<file path="config.mk">
export PLATFORM = asap7
export DESIGN_NAME = mem_bus_arbiter
export DESIGN_NICKNAME = d
export VERILOG_FILES = /design/src/rtl/mem_bus_arbiter_pkg.sv /design/src/rtl/mem_arb_pick.sv /design/src/rtl/mem_bus_arbiter.sv
export SDC_FILE = /design/constraint.sdc
export NUM_CORES = 1
export LEC_CHECK = 0
export BUFFER_PORTS_ARGS = -buffer_cell BUFx2_ASAP7_75t_R
export CAP_MARGIN = 20
export CORE_MARGIN = 3
export CORE_UTILIZATION = 25
export CORNER = BC
export DETAILED_ROUTE_END_ITERATION = 7
export HOLD_SLACK_MARGIN = 5.0
export SYNTH_ARGS = -nofsm -noshare
export SYNTH_HDL_FRONTEND = slang
export SYNTH_SLANG_ARGS = --single-unit
</file>
<file path="constraint.sdc">
# times in ps, capacitances in fF
create_clock -name clk -period 190 [get_ports clk]
set_input_delay 38 -clock clk [delete_from_list [all_inputs] [get_ports clk]]
set_output_delay 38 -clock clk [all_outputs]
set_load 5 [all_outputs]
</file>
<file path="src/rtl/mem_bus_arbiter_pkg.sv">
// Shared types for the instruction/data memory bus arbiter: FSM state
// encodings, access size encodings, bus owner, and the streak-counter width.
package mem_bus_arbiter_pkg;

  typedef enum logic [1:0] {
    ARB_IDLE = 2'd0,
    ARB_ADDR = 2'd1,
    ARB_DATA = 2'd2
  } arb_state_e;

  typedef enum logic [1:0] {
    SIZE_B = 2'd0,
    SIZE_H = 2'd1,
    SIZE_W = 2'd2
  } size_e;

  typedef enum logic {
    OWNER_INST = 1'b0,
    OWNER_DATA = 1'b1
  } arb_owner_e;

  // Width of the starvation streak counter: enough to hold STARVE_LIMIT,
  // never narrower than one bit (STARVE_LIMIT = 0 still needs a register).
  function automatic int streak_width(input int limit);
    int w;
    w = $clog2(limit + 1);
    return (w < 1) ? 1 : w;
  endfunction

endpackage

</file>
<file path="src/rtl/mem_arb_pick.sv">
// Combinational chooser between the fetch and load/store ports. Data wins
// unless inst has waited through STARVE_LIMIT consecutive data grants.
module mem_arb_pick
  import mem_bus_arbiter_pkg::*;
#(
  parameter int STARVE_LIMIT = 4,
  parameter int SW           = streak_width(STARVE_LIMIT)
) (
  input  logic          inst_req,
  input  logic          data_req,
  input  logic [SW-1:0] streak,
  output logic          grant_inst,
  output logic          grant_data
);

  localparam logic [SW-1:0] LIMIT = SW'(STARVE_LIMIT);

  logic inst_turn;

  // A zero limit disables the starvation override entirely.
  assign inst_turn  = (STARVE_LIMIT != 0) && (streak == LIMIT);
  assign grant_inst = inst_req && (!data_req || inst_turn);
  assign grant_data = data_req && !grant_inst;

endmodule

</file>
<file path="src/rtl/mem_bus_arbiter.sv">
// Shares one SRAM-like bus between instruction fetch and load/store.
// One outstanding access: IDLE -> ADDR (bus_req) -> DATA (wait data_ok),
// with ADDR returning straight to IDLE when the bus accepts and answers in
// the same cycle. Request fields are latched into bus registers at grant.
module mem_bus_arbiter
  import mem_bus_arbiter_pkg::*;
#(
  parameter int AW           = 32,
  parameter int DW           = 32,
  parameter int STARVE_LIMIT = 4
) (
  input  logic          clk,
  input  logic          rst,
  // instruction fetch port
  input  logic          inst_req,
  input  logic [AW-1:0] inst_addr,
  output logic          inst_addr_ok,
  output logic          inst_data_ok,
  output logic [DW-1:0] inst_rdata,
  // load/store port
  input  logic          data_req,
  input  logic          data_wr,
  input  logic [1:0]    data_size,
  input  logic [AW-1:0] data_addr,
  input  logic [3:0]    data_wstrb,
  input  logic [DW-1:0] data_wdata,
  output logic          data_addr_ok,
  output logic          data_data_ok,
  output logic [DW-1:0] data_rdata,
  // bus bridge side
  output logic          bus_req,
  output logic          bus_wr,
  output logic [1:0]    bus_size,
  output logic [AW-1:0] bus_addr,
  output logic [3:0]    bus_wstrb,
  output logic [DW-1:0] bus_wdata,
  input  logic          bus_addr_ok,
  input  logic          bus_data_ok,
  input  logic [DW-1:0] bus_rdata,
  output logic          busy
);

  localparam int            SW    = streak_width(STARVE_LIMIT);
  localparam logic [SW-1:0] LIMIT = SW'(STARVE_LIMIT);

  arb_state_e    state_q,     state_d;
  arb_owner_e    owner_q,     owner_d;
  logic [SW-1:0] streak_q,    streak_d;
  logic          bus_wr_q,    bus_wr_d;
  logic [1:0]    bus_size_q,  bus_size_d;
  logic [AW-1:0] bus_addr_q,  bus_addr_d;
  logic [3:0]    bus_wstrb_q, bus_wstrb_d;
  logic [DW-1:0] bus_wdata_q, bus_wdata_d;

  logic grant_inst, grant_data;
  logic addr_ok_raw, data_ok_raw;

  mem_arb_pick #(
    .STARVE_LIMIT (STARVE_LIMIT),
    .SW           (SW)
  ) u_pick (
    .inst_req   (inst_req),
    .data_req   (data_req),
    .streak     (streak_q),
    .grant_inst (grant_inst),
    .grant_data (grant_data)
  );

  // Arbitration, field latching, and bus handshake sequencing.
  always_comb begin
    // NOTE: every signal written here gets a default first, so no path through the case can infer a latch.
    state_d     = state_q;
    owner_d     = owner_q;
    streak_d    = streak_q;
    bus_wr_d    = bus_wr_q;
    bus_size_d  = bus_size_q;
    bus_addr_d  = bus_addr_q;
    bus_wstrb_d = bus_wstrb_q;
    bus_wdata_d = bus_wdata_q;
    bus_req     = 1'b0;
    addr_ok_raw = 1'b0;
    data_ok_raw = 1'b0;

    case (state_q)
      ARB_IDLE: begin
        // A fetch that is not waiting cannot be starved.
        if (!inst_req) streak_d = '0;
        if (grant_data) begin
          owner_d     = OWNER_DATA;
          bus_wr_d    = data_wr;
          bus_size_d  = data_size;
          bus_addr_d  = data_addr;
          bus_wstrb_d = data_wstrb;
          bus_wdata_d = data_wdata;
          state_d     = ARB_ADDR;
          if (inst_req && (streak_q != LIMIT)) streak_d = streak_q + SW'(1);
        end else if (grant_inst) begin
          owner_d     = OWNER_INST;
          bus_wr_d    = 1'b0;
          bus_size_d  = SIZE_W;
          bus_addr_d  = inst_addr;
          bus_wstrb_d = 4'b0000;
          bus_wdata_d = '0;
          streak_d    = '0;
          state_d     = ARB_ADDR;
        end
      end
      ARB_ADDR: begin
        bus_req     = 1'b1;
        addr_ok_raw = bus_addr_ok;
        // data_ok without addr_ok is not meaningful in this phase.
        if (bus_addr_ok) begin
          if (bus_data_ok) begin
            data_ok_raw = 1'b1;
            state_d     = ARB_IDLE;
          end else begin
            state_d = ARB_DATA;
          end
        end
      end
      ARB_DATA: begin
        data_ok_raw = bus_data_ok;
        if (bus_data_ok) state_d = ARB_IDLE;
      end
      default: state_d = ARB_IDLE;
    endcase
  end

  // State, owner, streak and latched bus fields; reset also clears the bus.
  always_ff @(posedge clk or posedge rst) begin
    if (rst) begin
      state_q     <= ARB_IDLE;
      owner_q     <= OWNER_INST;
      streak_q    <= '0;
      bus_wr_q    <= 1'b0;
      bus_size_q  <= '0;
      bus_addr_q  <= '0;
      bus_wstrb_q <= '0;
      bus_wdata_q <= '0;
    end else begin
      // NOTE: non-blocking assignments so every register samples pre-edge values.
      state_q     <= state_d;
      owner_q     <= owner_d;
      streak_q    <= streak_d;
      bus_wr_q    <= bus_wr_d;
      bus_size_q  <= bus_size_d;
      bus_addr_q  <= bus_addr_d;
      bus_wstrb_q <= bus_wstrb_d;
      bus_wdata_q <= bus_wdata_d;
    end
  end

  // Route handshakes to the current owner only.
  assign inst_addr_ok = addr_ok_raw && (owner_q == OWNER_INST);
  assign data_addr_ok = addr_ok_raw && (owner_q == OWNER_DATA);
  assign inst_data_ok = data_ok_raw && (owner_q == OWNER_INST);
  assign data_data_ok = data_ok_raw && (owner_q == OWNER_DATA);

  assign inst_rdata = bus_rdata;
  assign data_rdata = bus_rdata;

  assign bus_wr    = bus_wr_q;
  assign bus_size  = bus_size_q;
  assign bus_addr  = bus_addr_q;
  assign bus_wstrb = bus_wstrb_q;
  assign bus_wdata = bus_wdata_q;
  assign busy      = (state_q != ARB_IDLE);

endmodule

</file>
# Word level (Yosys, flattened, before mapping)
# Cells that the tools add are included.
# totals
out_inout_bits	141
n_memories	0
rom_bits	0
ff_bits	77
latchBits	0
word_cells	58
ramBits	0
in_bits	141
# op_classes
n_mux	26
mul	0
shifts	0
div	0
magnitude_cmp	0
n_bitwise	1
add_sub_neg	1
reduce_logical	15
n_eq_ne	7
# ops
op	n
two-way mux 32 bit	4
two-way mux 2 bit	7
two-way mux 3 bit	4
two-way mux 4 bit	2
logical AND 1 bit	7
two-way mux 1 bit	7
case mux 2 bit (3 select lines)	1
inequality test 2 bit (second input constant)	2
nonzero test 2 bit	2
adder 3 x 1 -> 3 bit (second input constant)	1
equality test 3 bit (second input constant)	1
inequality test 3 x 2 -> 1 bit (second input constant)	1
inequality test 3 bit (second input constant)	1
AND reduction 3 bit	1
equality test 2 x 1 -> 1 bit (second input constant)	1
equality test 2 bit (second input constant)	1
zero test 1 bit	2
zero test 2 bit	1
case mux 1 bit (2 select lines)	1
AND reduction 2 bit	1
logical OR 1 bit	1
inverter 1 bit	1

# Logic depth before layout (Yosys ltp)
# Gate-level depths: netlist of the first run.
# depth
word_depth	7
depth_mapped	6
depth_no_buf	4

# Hierarchy
# From an unflattened synthesis of the first run, not the netlist that was laid out.
# hier_totals
hier_cells	451
hier_area_um2	59.209
# modules_own_cells
module	cells_each	instances	area_per_inst_um2	seq_area_each_um2
mem_bus_arbiter	446	1	58.670	29.189
mem_arb_pick	5	1	0.539	0.000

# Least setup slack after synthesis of the first run
# Ideal clock, no wire load.
# synth_timing
path_type	register to register
from	register streak_q[0]
to	register bus_size_q[0] (netlist: bus_size[0])
n_path_buf	1
stages_incl_launch_ff	6
period_less_slack_ps	169.1
arrival_ps	154.3
setup_ps	14.8
setup_slack_ps	20.9
path_cell_list	DFFASRHQNx1 NAND2x1 OA31x2 BUFx3 AND3x1 AO21x1
# synth_via
elab_chain_len	7
elab_cells_between_ends	8
# synth_lines
item	line_no	text
start, declared	mem_bus_arbiter.sv:48	logic [SW-1:0] streak_q, streak_d;
start signal, assigned	mem_bus_arbiter.sv:144	streak_q <= streak_d;
equality test 3 bit *	mem_arb_pick.sv:21	assign inst_turn = (STARVE_LIMIT != 0) && (streak == LIMIT);
logical OR 1 bit *	mem_arb_pick.sv:22	assign grant_inst = inst_req && (!data_req || inst_turn);
logical AND 1 bit *	mem_arb_pick.sv:22	
zero test 1 bit	mem_arb_pick.sv:23	assign grant_data = data_req && !grant_inst;
logical AND 1 bit	mem_arb_pick.sv:23	
nonzero test 2 bit (no line)	-	
AND reduction 2 bit (no line)	-	
end signal, assigned	mem_bus_arbiter.sv:146	bus_size_q <= bus_size_d;
end, declared	mem_bus_arbiter.sv:50	logic [1:0] bus_size_q, bus_size_d;
# Mark *: on every way between the ends. The rest lies on a longest branch, timed or not.
# A chain may end at the register's enable or synchronous reset.

# Worst setup path after layout of the first run
# layout_timing
from	register state_q[0]
to	output port inst_data_ok
# layout_via
elab_chain_len	3
elab_cells_between_ends	4
# layout_lines
item	line_no	text
start, declared	mem_bus_arbiter.sv:46	arb_state_e state_q, state_d;
start signal, assigned	mem_bus_arbiter.sv:142	state_q <= state_d;
equality test 2 bit / equality test 2 x 1 -> 1 bit (equally long branches)	mem_bus_arbiter.sv:84	case (state_q)
case mux 1 bit (2 select lines) *	mem_bus_arbiter.sv:84	
logical AND 1 bit *	mem_bus_arbiter.sv:156	assign inst_data_ok = data_ok_raw && (owner_q == OWNER_INST);
end, declared	mem_bus_arbiter.sv:18	output logic inst_data_ok,
# Marks and branches as above.

==> results.cfg, run 1 <==
[grt]
grt_pass1_vias = 4386
track_usage = 0.04918
grt_overflow = 0
grt_max_degree = 43
grt_pass1_wl_um = 2705

[worst_setup_path]
crit_arrival_ps = 178
crit_path_start_kind = flop
cp_data_required_time_ps = 152
crit_path_end_kind = primary output
path_class = reg -> out
reg2reg_slack_ps = -7
reg2reg_from = state_q[1]
critPathLaunch = state_q[0]
crit_end = inst_data_ok
ff2ff_path_depth = 7
critPathMaxFanout = 3
regToRegEndpoint = bus_addr[15]

[sta]
worst_pin_slew_ps = 102.5
setup_tns_ps = -207.2
post-route-min-period_ps = 215.8
slew_headroom = 0.6796
finClkSkew_ps = 3.933
hold_viol_final = 0
slew_viol_final = 0
finalWorstSetupSlack_ps = -25.76
rsz0062_at_grt = yes
finalSetupViolCount = 36
timing.final.crit_share = 1.136
fmax_ghz = 4.635

[cells_and_area]
multi_input_area_um2 = 19.32
final_cell_mix = BUFx2 (215), INVx1 (80), DFFASRHQNx1 (77), TIEHIx1 (77), OR3x1 (66)
area_growth_pct = 37.10
mostFrequentLayoutCell = BUFx2
drive_gt1_frac = 0.4544
antenna_cells = 0
final_util = 0.3524
nets = 849
ff_latch_area_um2 = 29.19
fillCellCount = 1218

[detailed_routing]
vias_per_cell = 6.118
wl_m2_um = 645
drt_wl_total_um = 2022
vias = 5047
ant_nets = 0
drtIter0Drc = 112
wl_m4_um = 203
wl_per_cell_um = 2.451
drt_pass1_iterations = 4
drc = 0
wl_m3_um = 815

[flow_run]
max_cap_violations = 0

[logic_synthesis]
synth_area_leaders = DFFASRHQNx1 (49%), OR3x1 (9.7%), BUFx2 (9.6%)
synth_top_area_cell = DFFASRHQNx1
syn_area_um2 = 59.81
yosysWarningCount = 1
syn-instance-count = 457
ys_types = 20
synth_area_per_cell_um2 = 0.1309
ys_ff_latch = 77
yosysTopAreaCellShare = 0.4881
synth.yosys.seq_area_share = 0.4881

[worst_hold_path]
min_path_cells = 3
min_path_type = in -> reg

[clock_network]
cts_made_buffers = 9
htreeDepth = 3
clk_pin_slew_ps = 21
clock_path_buffers = 2
root_buffer = BUFx4
cts_tree = done
cts_sinks = 77
insertion_delay_ps = 49

[power]
p_leak_nw = 41.27
ir_drop_mv = 8.232
power_density_mw_per_mm2 = 45770

[placed_design]
gp_congestion = 0.5524
io_buffers = 185
hpwlAfterDp_um = 1530
dp_slack_ps = 13.19

[status]
violations = setup timing
status = finished with violations

[floorplanning]
dieWidth_um = 21.47
die_h_um = 21.47
rows = 56
die_area_um2 = 460.8
ios = 282
start_util = 0.2570
core_um2 = 232.7
[through the flow]
step	hold WS [ps]	power [W]	instances	cell area (um^2)
floorplan	43.38	0.002676	533	63.13
global placement	47.45	0.003155	755	74.52
detailed placement	47.61	0.003158	755	74.52
CTS	5.064	0.003592	779	77.26
global route	5.300	0.003899	825	82.00
finish	7.631	0.003753	825	82.00
[where the power goes]
| part | total [W] | internal, W | switching [W] |
|---|---|---|---|
| combinational | 0.00222 | 0.000977 | 0.00124 |
| clock | 0.000409 | 0.000159 | 0.000250 |
| sequential | 0.00112 | 0.00103 | 0.0000942 |
[worst max-delay path: stages, from the launching register on]
cell,delay (ps)
DFFASRHQNx1,45
INVx1,11
AND3x1,21
AO21x2,16
AND3x1,18
BUFx3,17
[layer usage]
layer,vias up,share of wire,GRT usage
M6,0,0.0015,0.001181
M2,2595,0.32,0.08803
M1,1853,-,-
M5,32,0.18,0.05388
M4,233,0.10,0.02449
M7,-,0,0
M3,334,0.40,0.08052
[synth_stat cells]
cell type and n:
AND2x2 7, AND2x4 2, AND3x1 43, AO21x1 43
AO31x2 1, AO32x1 2, BUFx2 79, BUFx3 4
BUFx4f 1, BUFx6f 10, DFFASRHQNx1 77, INVx1 82
NAND2x1 1, OA211x2 33, OA21x2 2, OA31x2 1
OAI21x1 1, OR3x1 66, TIEHIx1 1, XOR2x2 1
[kinds of logic (layout without fill, tap and decap cells)]
group	after synthesis	in the layout	share of synthesized area
AO/OA/AOI/OAI	83	83	0.1441
XOR/XNOR	1	1	0.002682
flip-flops	77	77	0.4881
buffers and inverters	176	356	0.1884
AND/OR/NAND/NOR	119	119	0.1760
other	1	77	0.0007314
[registers in the layout, summed over array words and instances (netlist names)]
signal     cells
streak_q       3
bus_addr      32
bus_wdata     32
bus_wstrb      4
owner_q        1
bus_size       2
state_q        2
bus_wr         1
[how the worst min path moves through the flow]
stage	from	end
3_3_place_gp	bus_wdata[12]	bus_wdata[12]
6_report	data_wdata[22]	bus_wdata[22]
3_5_place_dp	bus_wdata[5]	bus_wdata[5]
4_1_cts	data_wdata[19]	bus_wdata[19]
2_1_floorplan	data_req	streak_q[2]
5_1_grt	data_wdata[25]	bus_wdata[25]
[timing repair]
| item | in CTS | in global routing |
|---|---|---|
| pin swaps | 0 | 15 |
| hold endpoints to repair | 7 | 29 |
| endpoints found under the setup margin | 5 | 37 |
| setup buffers | 2 | 11 |
| gates cloned | 0 | 6 |
| gates resized for setup | 13 | 22 |
| hold buffers | 6 | 29 |
[final cells by class]
cell class / count / share of cell area
clock buffer: 10 / 0.01334
clock inverter: 6 / 0.009246
inverter: 82 / 0.04427
multi-input combinational: 203 / 0.2356
sequential: 77 / 0.3560
tap: 112 / 0.03983
tie: 77 / 0.04107
timing repair buffer: 258 / 0.2607
No activity file was read; power rests on OpenSTA's default activity.
==> run 2, diff against run 1 <==
CORE_UTILIZATION = 46   (was 25)
PLACE_DENSITY = 0.83   (was unset)
==> run 2 against run 1 <==
The flow still finishes with violations (setup timing); design area fell by 7.6%; via count fell by 4.0%; fmax down 0.55%; worst hold slack better by 0.92 ps; clock skew down 1.2 ps; die area decreased by 34%.
==> results.cfg, run 2 (same netlist as run 1, synthesis figures left out) <==
[floorplanning]
start_util = 0.4764
die_area_um2 = 302.8
ios = 282
dieWidth_um = 17.40
core_um2 = 125.5
rows = 41
die_h_um = 17.40

[cells_and_area]
multi_input_area_um2 = 19.36
final_cell_mix = BUFx2 (185), INVx1 (80), DFFASRHQNx1 (77), TIEHIx1 (77), OR3x1 (66)
nets = 795
mostFrequentLayoutCell = BUFx2
antenna_cells = 0
fillCellCount = 662
area_growth_pct = 26.65
drive_gt1_frac = 0.4082
ff_latch_area_um2 = 29.19

[detailed_routing]
vias_per_cell = 6.541
drt_wl_total_um = 1844
vias = 4847
wl_m3_um = 774
drtIter0Drc = 183
drt_pass1_iterations = 4
ant_nets = 0
drc = 0
wl_m4_um = 258
wl_per_cell_um = 2.489
wl_m2_um = 429
route.top_layer_used = M6

[clock_network]
clock_path_buffers = 2
cts_made_buffers = 9
root_buffer = BUFx4
htreeDepth = 3
clk_pin_slew_ps = 19
insertion_delay_ps = 47
cts_tree = done
cts_sinks = 77

[worst_setup_path]
crit_path_frequent_cell = AND3x1
reg2reg_slack_ps = 4
reg2reg_from = streak_q[0]
critPathLaunch = state_q[0]
cp_data_required_time_ps = 152
ff2ff_path_depth = 5
crit_path_start_kind = flop
crit_path_end_kind = primary output
path_class = reg -> out
critPathMaxFanout = 3
regToRegEndpoint = bus_addr[2]
cpMaxStageDelayCell = DFFASRHQNx1
slowest_delay_ps = 45
crit_arrival_ps = 179
path_cells = INVx1 > AND3x1 > AO21x1 > AND3x1 > BUFx3

[worst_hold_path]
hold_start = data_wdata[18]
min_to = bus_wdata[18]
min_path_cells = 3
min_path_type = in -> reg

[power]
ir_drop_mv = 12.10
p_leak_nw = 36.81
power_density_mw_per_mm2 = 46960
power_w = 0.003557

[placed_design]
hpwlAfterDp_um = 1487
gp_congestion = 0.5575
io_buffers = 185

[grt]
grt_max_degree = 54
grt_overflow = 0
grt_pass1_wl_um = 2659
grt_pass1_vias = 4611
track_usage = 0.07152

[sta]
worst_pin_slew_ps = 117.1
slew_viol_final = 0
hold_viol_final = 0
slew_headroom = 0.6341
rsz0062_at_grt = yes
finalWorstSetupSlack_ps = -26.95
timing.final.crit_share = 1.142
post-route-min-period_ps = 217.0
finalSetupViolCount = 4
setup_tns_ps = -86.98
fmax_ghz = 4.609
finClkSkew_ps = 2.689

[flow_run]
max_cap_violations = 0

[status]
status = finished with violations
violations = setup timing
run 2: metrics by stage:
step / cell area (um^2) / instances / worst slack, ps / util / hold WS (ps)
floorplan: 63.13 / 533 / 13.23 / - / 43.38
global placement: 72.83 / 717 / 16.58 / 0.5801 / 39.36
detailed placement: 72.83 / 717 / 14.20 / 0.5801 / 39.24
CTS: 75.28 / 737 / -27.16 / 0.5997 / 5.265
global route: 75.74 / 741 / -33.77 / 0.6034 / 5.919
finish: 75.74 / 741 / -26.95 / 0.6034 / 8.546
run 2: how the worst max path moves through the flow:
stage / slack, ps / depth (start not counted) / endpoint
floorplan: 13 / 1 / bus_addr[0]
global placement: 17 / 5 / inst_data_ok
detailed placement: 14 / 5 / bus_addr[1]
CTS: -27 / 5 / inst_data_ok
global route: -34 / 5 / inst_data_ok
finish: -27 / 5 / data_data_ok
run 2: repair_timing:
action | CTS | global route
setup buffers | 2 | 1
endpoints found under the hold margin | 1 | 2
pin swaps | 1 | 1
gates cloned | 0 | 1
gates resized for setup | 13 | 6
hold buffers | 2 | 2
setup endpoints to repair | 5 | 22
run 2: power breakdown:
group / total, W / switching, W / internal, W
Combinational: 0.00200 / 0.00119 / 0.000807
Clock: 0.000428 / 0.000224 / 0.000204
Sequential: 0.00113 / 0.0000999 / 0.00103
Total: 0.00356 / 0.00152 / 0.00204
run 2: worst max-delay path, delay by kind of cell (launching register included):
kind                   cells  cell delay [ps]
flip-flops                 1               45
AO/OA/AOI/OAI              1               17
buffers and inverters      2               28
AND/OR/NAND/NOR            2               40
run 2: per-layer routing:
layer  GRT usage  vias up
M1             -     1745
M6     0.0007937        0
M2        0.1045     2406
M3        0.1253      418
M5       0.08972       11
M7             0        -
M4       0.04140      267
run 2: cell type report:
class | instances | share of cell area
clock inverters | 4 | 0.004620
inverters | 82 | 0.04812
multi-input cells | 203 | 0.2556
flip-flops and latches | 77 | 0.3854
repair buffers | 204 | 0.2110
well taps | 82 | 0.03157
tie cells | 77 | 0.04447
clock buffers | 12 | 0.01925
==> run 3, diff against run 2 <==
SYNTH_HIERARCHICAL = 1   (was unset)
SYNTH_MINIMUM_KEEP_SIZE = 0   (was unset)
==> run 3 against run 2 <==
The run still ends with setup timing unresolved; worst setup slack got worse by 1.4 ps; synthesized cell count decreased by 1.3%; total power increased by 7.8%; sequential share of layout area decreased by 4.2 points; clock power increased by 13%; first-iteration DRC count decreased by 43%; final cell count increased by 11%.
==> results.cfg, run 3 <==
[sta]
post-route-min-period_ps = 218.4
slew_headroom = 0.7324
timing.final.crit_share = 1.149
finalSetupViolCount = 69
rsz0062_at_grt = yes
slew_viol_final = 0
finalWorstSetupSlack_ps = -28.36
fmax_ghz = 4.580
worst_pin_slew_ps = 85.65
hold_viol_final = 0
finClkSkew_ps = 3.248

[worst_setup_path]
crit_arrival_ps = 180
ff2ff_path_depth = 10
cp_data_required_time_ps = 152
crit_path_end_kind = primary output
slowest_delay_ps = 47
path_cells = INVx1 > AND3x1 > AO21x2 > AND3x1 > BUFx3
reg2reg_from = streak_q[2]
crit_path_frequent_cell = AND3x1
path_class = reg -> out
crit_path_start_kind = flop
regToRegEndpoint = bus_addr[20]
critPathMaxFanout = 3
cpMaxStageDelayCell = DFFASRHQNx1
reg2reg_slack_ps = -17

[clock_network]
cts_made_buffers = 9
root_buffer = BUFx4
cts_sinks = 77
clock_path_buffers = 2
cts_tree = done
clk_pin_slew_ps = 19
htreeDepth = 3
insertion_delay_ps = 47

[logic_synthesis]
synth_comb_area_leader = compound AO/OA/AOI/OAI gates
synth_area_per_cell_um2 = 0.1313
yosysWarningCount = 33
synth_ff_type = DFFASRHQNx1
ys_types = 25
synth.yosys.seq_area_share = 0.4930
ys_ff_latch = 77
yosysMostFrequentCell = BUFx2
synth_fa_ha_area_frac = 0
synth-xor-area-share = 0
yosysTopAreaCellShare = 0.4930
synth_common_cells = BUFx2 (86), INVx1 (84), DFFASRHQNx1 (77), AO32x1 (39), OA21x2 (37)
async_flop_share = 1.000
synth_compound_area_frac = 0.2120
synth_top_area_cell = DFFASRHQNx1
synth-simple-area-share = 0.1187
syn-instance-count = 451
synth_area_leaders = DFFASRHQNx1 (49%), BUFx2 (11%), AO32x1 (7.7%)
syn_area_um2 = 59.21

[placed_design]
dp_slack_ps = -1.269
io_buffers = 185
hpwlAfterDp_um = 1428
gp_congestion = 0.5272

[detailed_routing]
vias = 5121
wl_m4_um = 350
drtIter0Drc = 104
vias_per_cell = 6.253
ant_nets = 0
drt_pass1_iterations = 4
drt_wl_total_um = 1918
drc = 0
wl_per_cell_um = 2.342
wl_m3_um = 809
wl_m2_um = 546

[cells_and_area]
area_growth_pct = 43.68
final_util = 0.6809
nets = 873
final_cell_mix = BUFx2 (220), INVx1 (81), DFFASRHQNx1 (77), TIEHIx1 (77), AO32x1 (39)
drive_gt1_frac = 0.5658
antenna_cells = 0
mostFrequentLayoutCell = BUFx2

[worst_hold_path]
min_path_cells = 3
min_path_type = in -> reg
hold_start = bus_data_ok
min_to = state_q[1]

[grt]
grt_overflow = 0
track_usage = 0.07370
grt_pass1_vias = 5005
grt_max_degree = 39
grt_pass1_wl_um = 2762

[floorplanning]
start_util = 0.4739
rows = 41
dieWidth_um = 17.35
die_area_um2 = 300.8
die_h_um = 17.35
ios = 282
core_um2 = 124.9

[status]
status = finished with violations
violations = setup timing

[power]
p_leak_nw = 45.54
power_w = 0.003835
power_density_mw_per_mm2 = 45080
ir_drop_mv = 24.14

[flow_run]
max_cap_violations = 0
run 3: final cells by class:
type                       count  area (um^2)
tap                           82        2.391
sequential                    77        29.19
clock inverter                 3       0.2624
multi-input combinational    198        20.08
tie                           77        3.368
fill                         670        39.86
inverter                      85        3.820
clock buffer                  13        1.852
timing repair buffer         284        24.12
run 3: routing by layer:
metal  track usage  part of all wire
M2          0.1238              0.28
M3          0.1312              0.42
M4         0.06223              0.18
M5         0.04942              0.11
M6        0.003368            0.0042
M7               0                 0
run 3: report_power, final:
part	switching [W]	internal (W)	leakage [nW]	total [W]
registers	0.0000963	0.00102	8.97	0.00111
logic	0.00121	0.00103	34.8	0.00224
clock network	0.000221	0.000264	1.79	0.000485
run 3: worst max-delay path by stage:
stage,cells past startpoint,to,start
6_report,5,inst_data_ok,state_q[0]
5_1_grt,5,inst_data_ok,state_q[0]
4_1_cts,5,inst_data_ok,state_q[0]
3_5_place_dp,8,bus_wdata[26],streak_q[1]
3_3_place_gp,7,bus_addr[17],inst_req
2_1_floorplan,8,streak_q[0],streak_q[0]
run 3: cell families after synthesis:
logic type             Yosys count
AOI/OAI and AO/OA              120
buffers and inverters          175
DFF                             77
other                            1
and+or+nand+nor                 78
run 3: critical path, delay by kind of cell (launching register included):
| kind | cells | cell delay (ps) |
|---|---|---|
| AOI/OAI and AO/OA | 1 | 16 |
| buffers and inverters | 2 | 29 |
| DFF | 1 | 47 |
| and+or+nand+nor | 2 | 40 |
run 3: what timing repair did:
item	in CTS	in global routing
cloned	10	4
endpoints found under the hold margin	39	1
hold buffers	39	1
resized for setup	62	18
setup buffers	18	11
setup endpoints to repair	63	82
pin swaps	44	38
run 3: metrics by stage:
step / setup TNS [ps] / hold slack (ps) / area, um^2 / instances
floorplan: -535.3 / 39.95 / 62.97 / 527
global placement: 0 / 43.81 / 74.58 / 729
detailed placement: -1.683 / 44.34 / 74.58 / 729
CTS: -587.3 / 5.062 / 84.13 / 811
global route: -1085 / 5.518 / 85.07 / 819
finish: -735.0 / 7.559 / 85.07 / 819
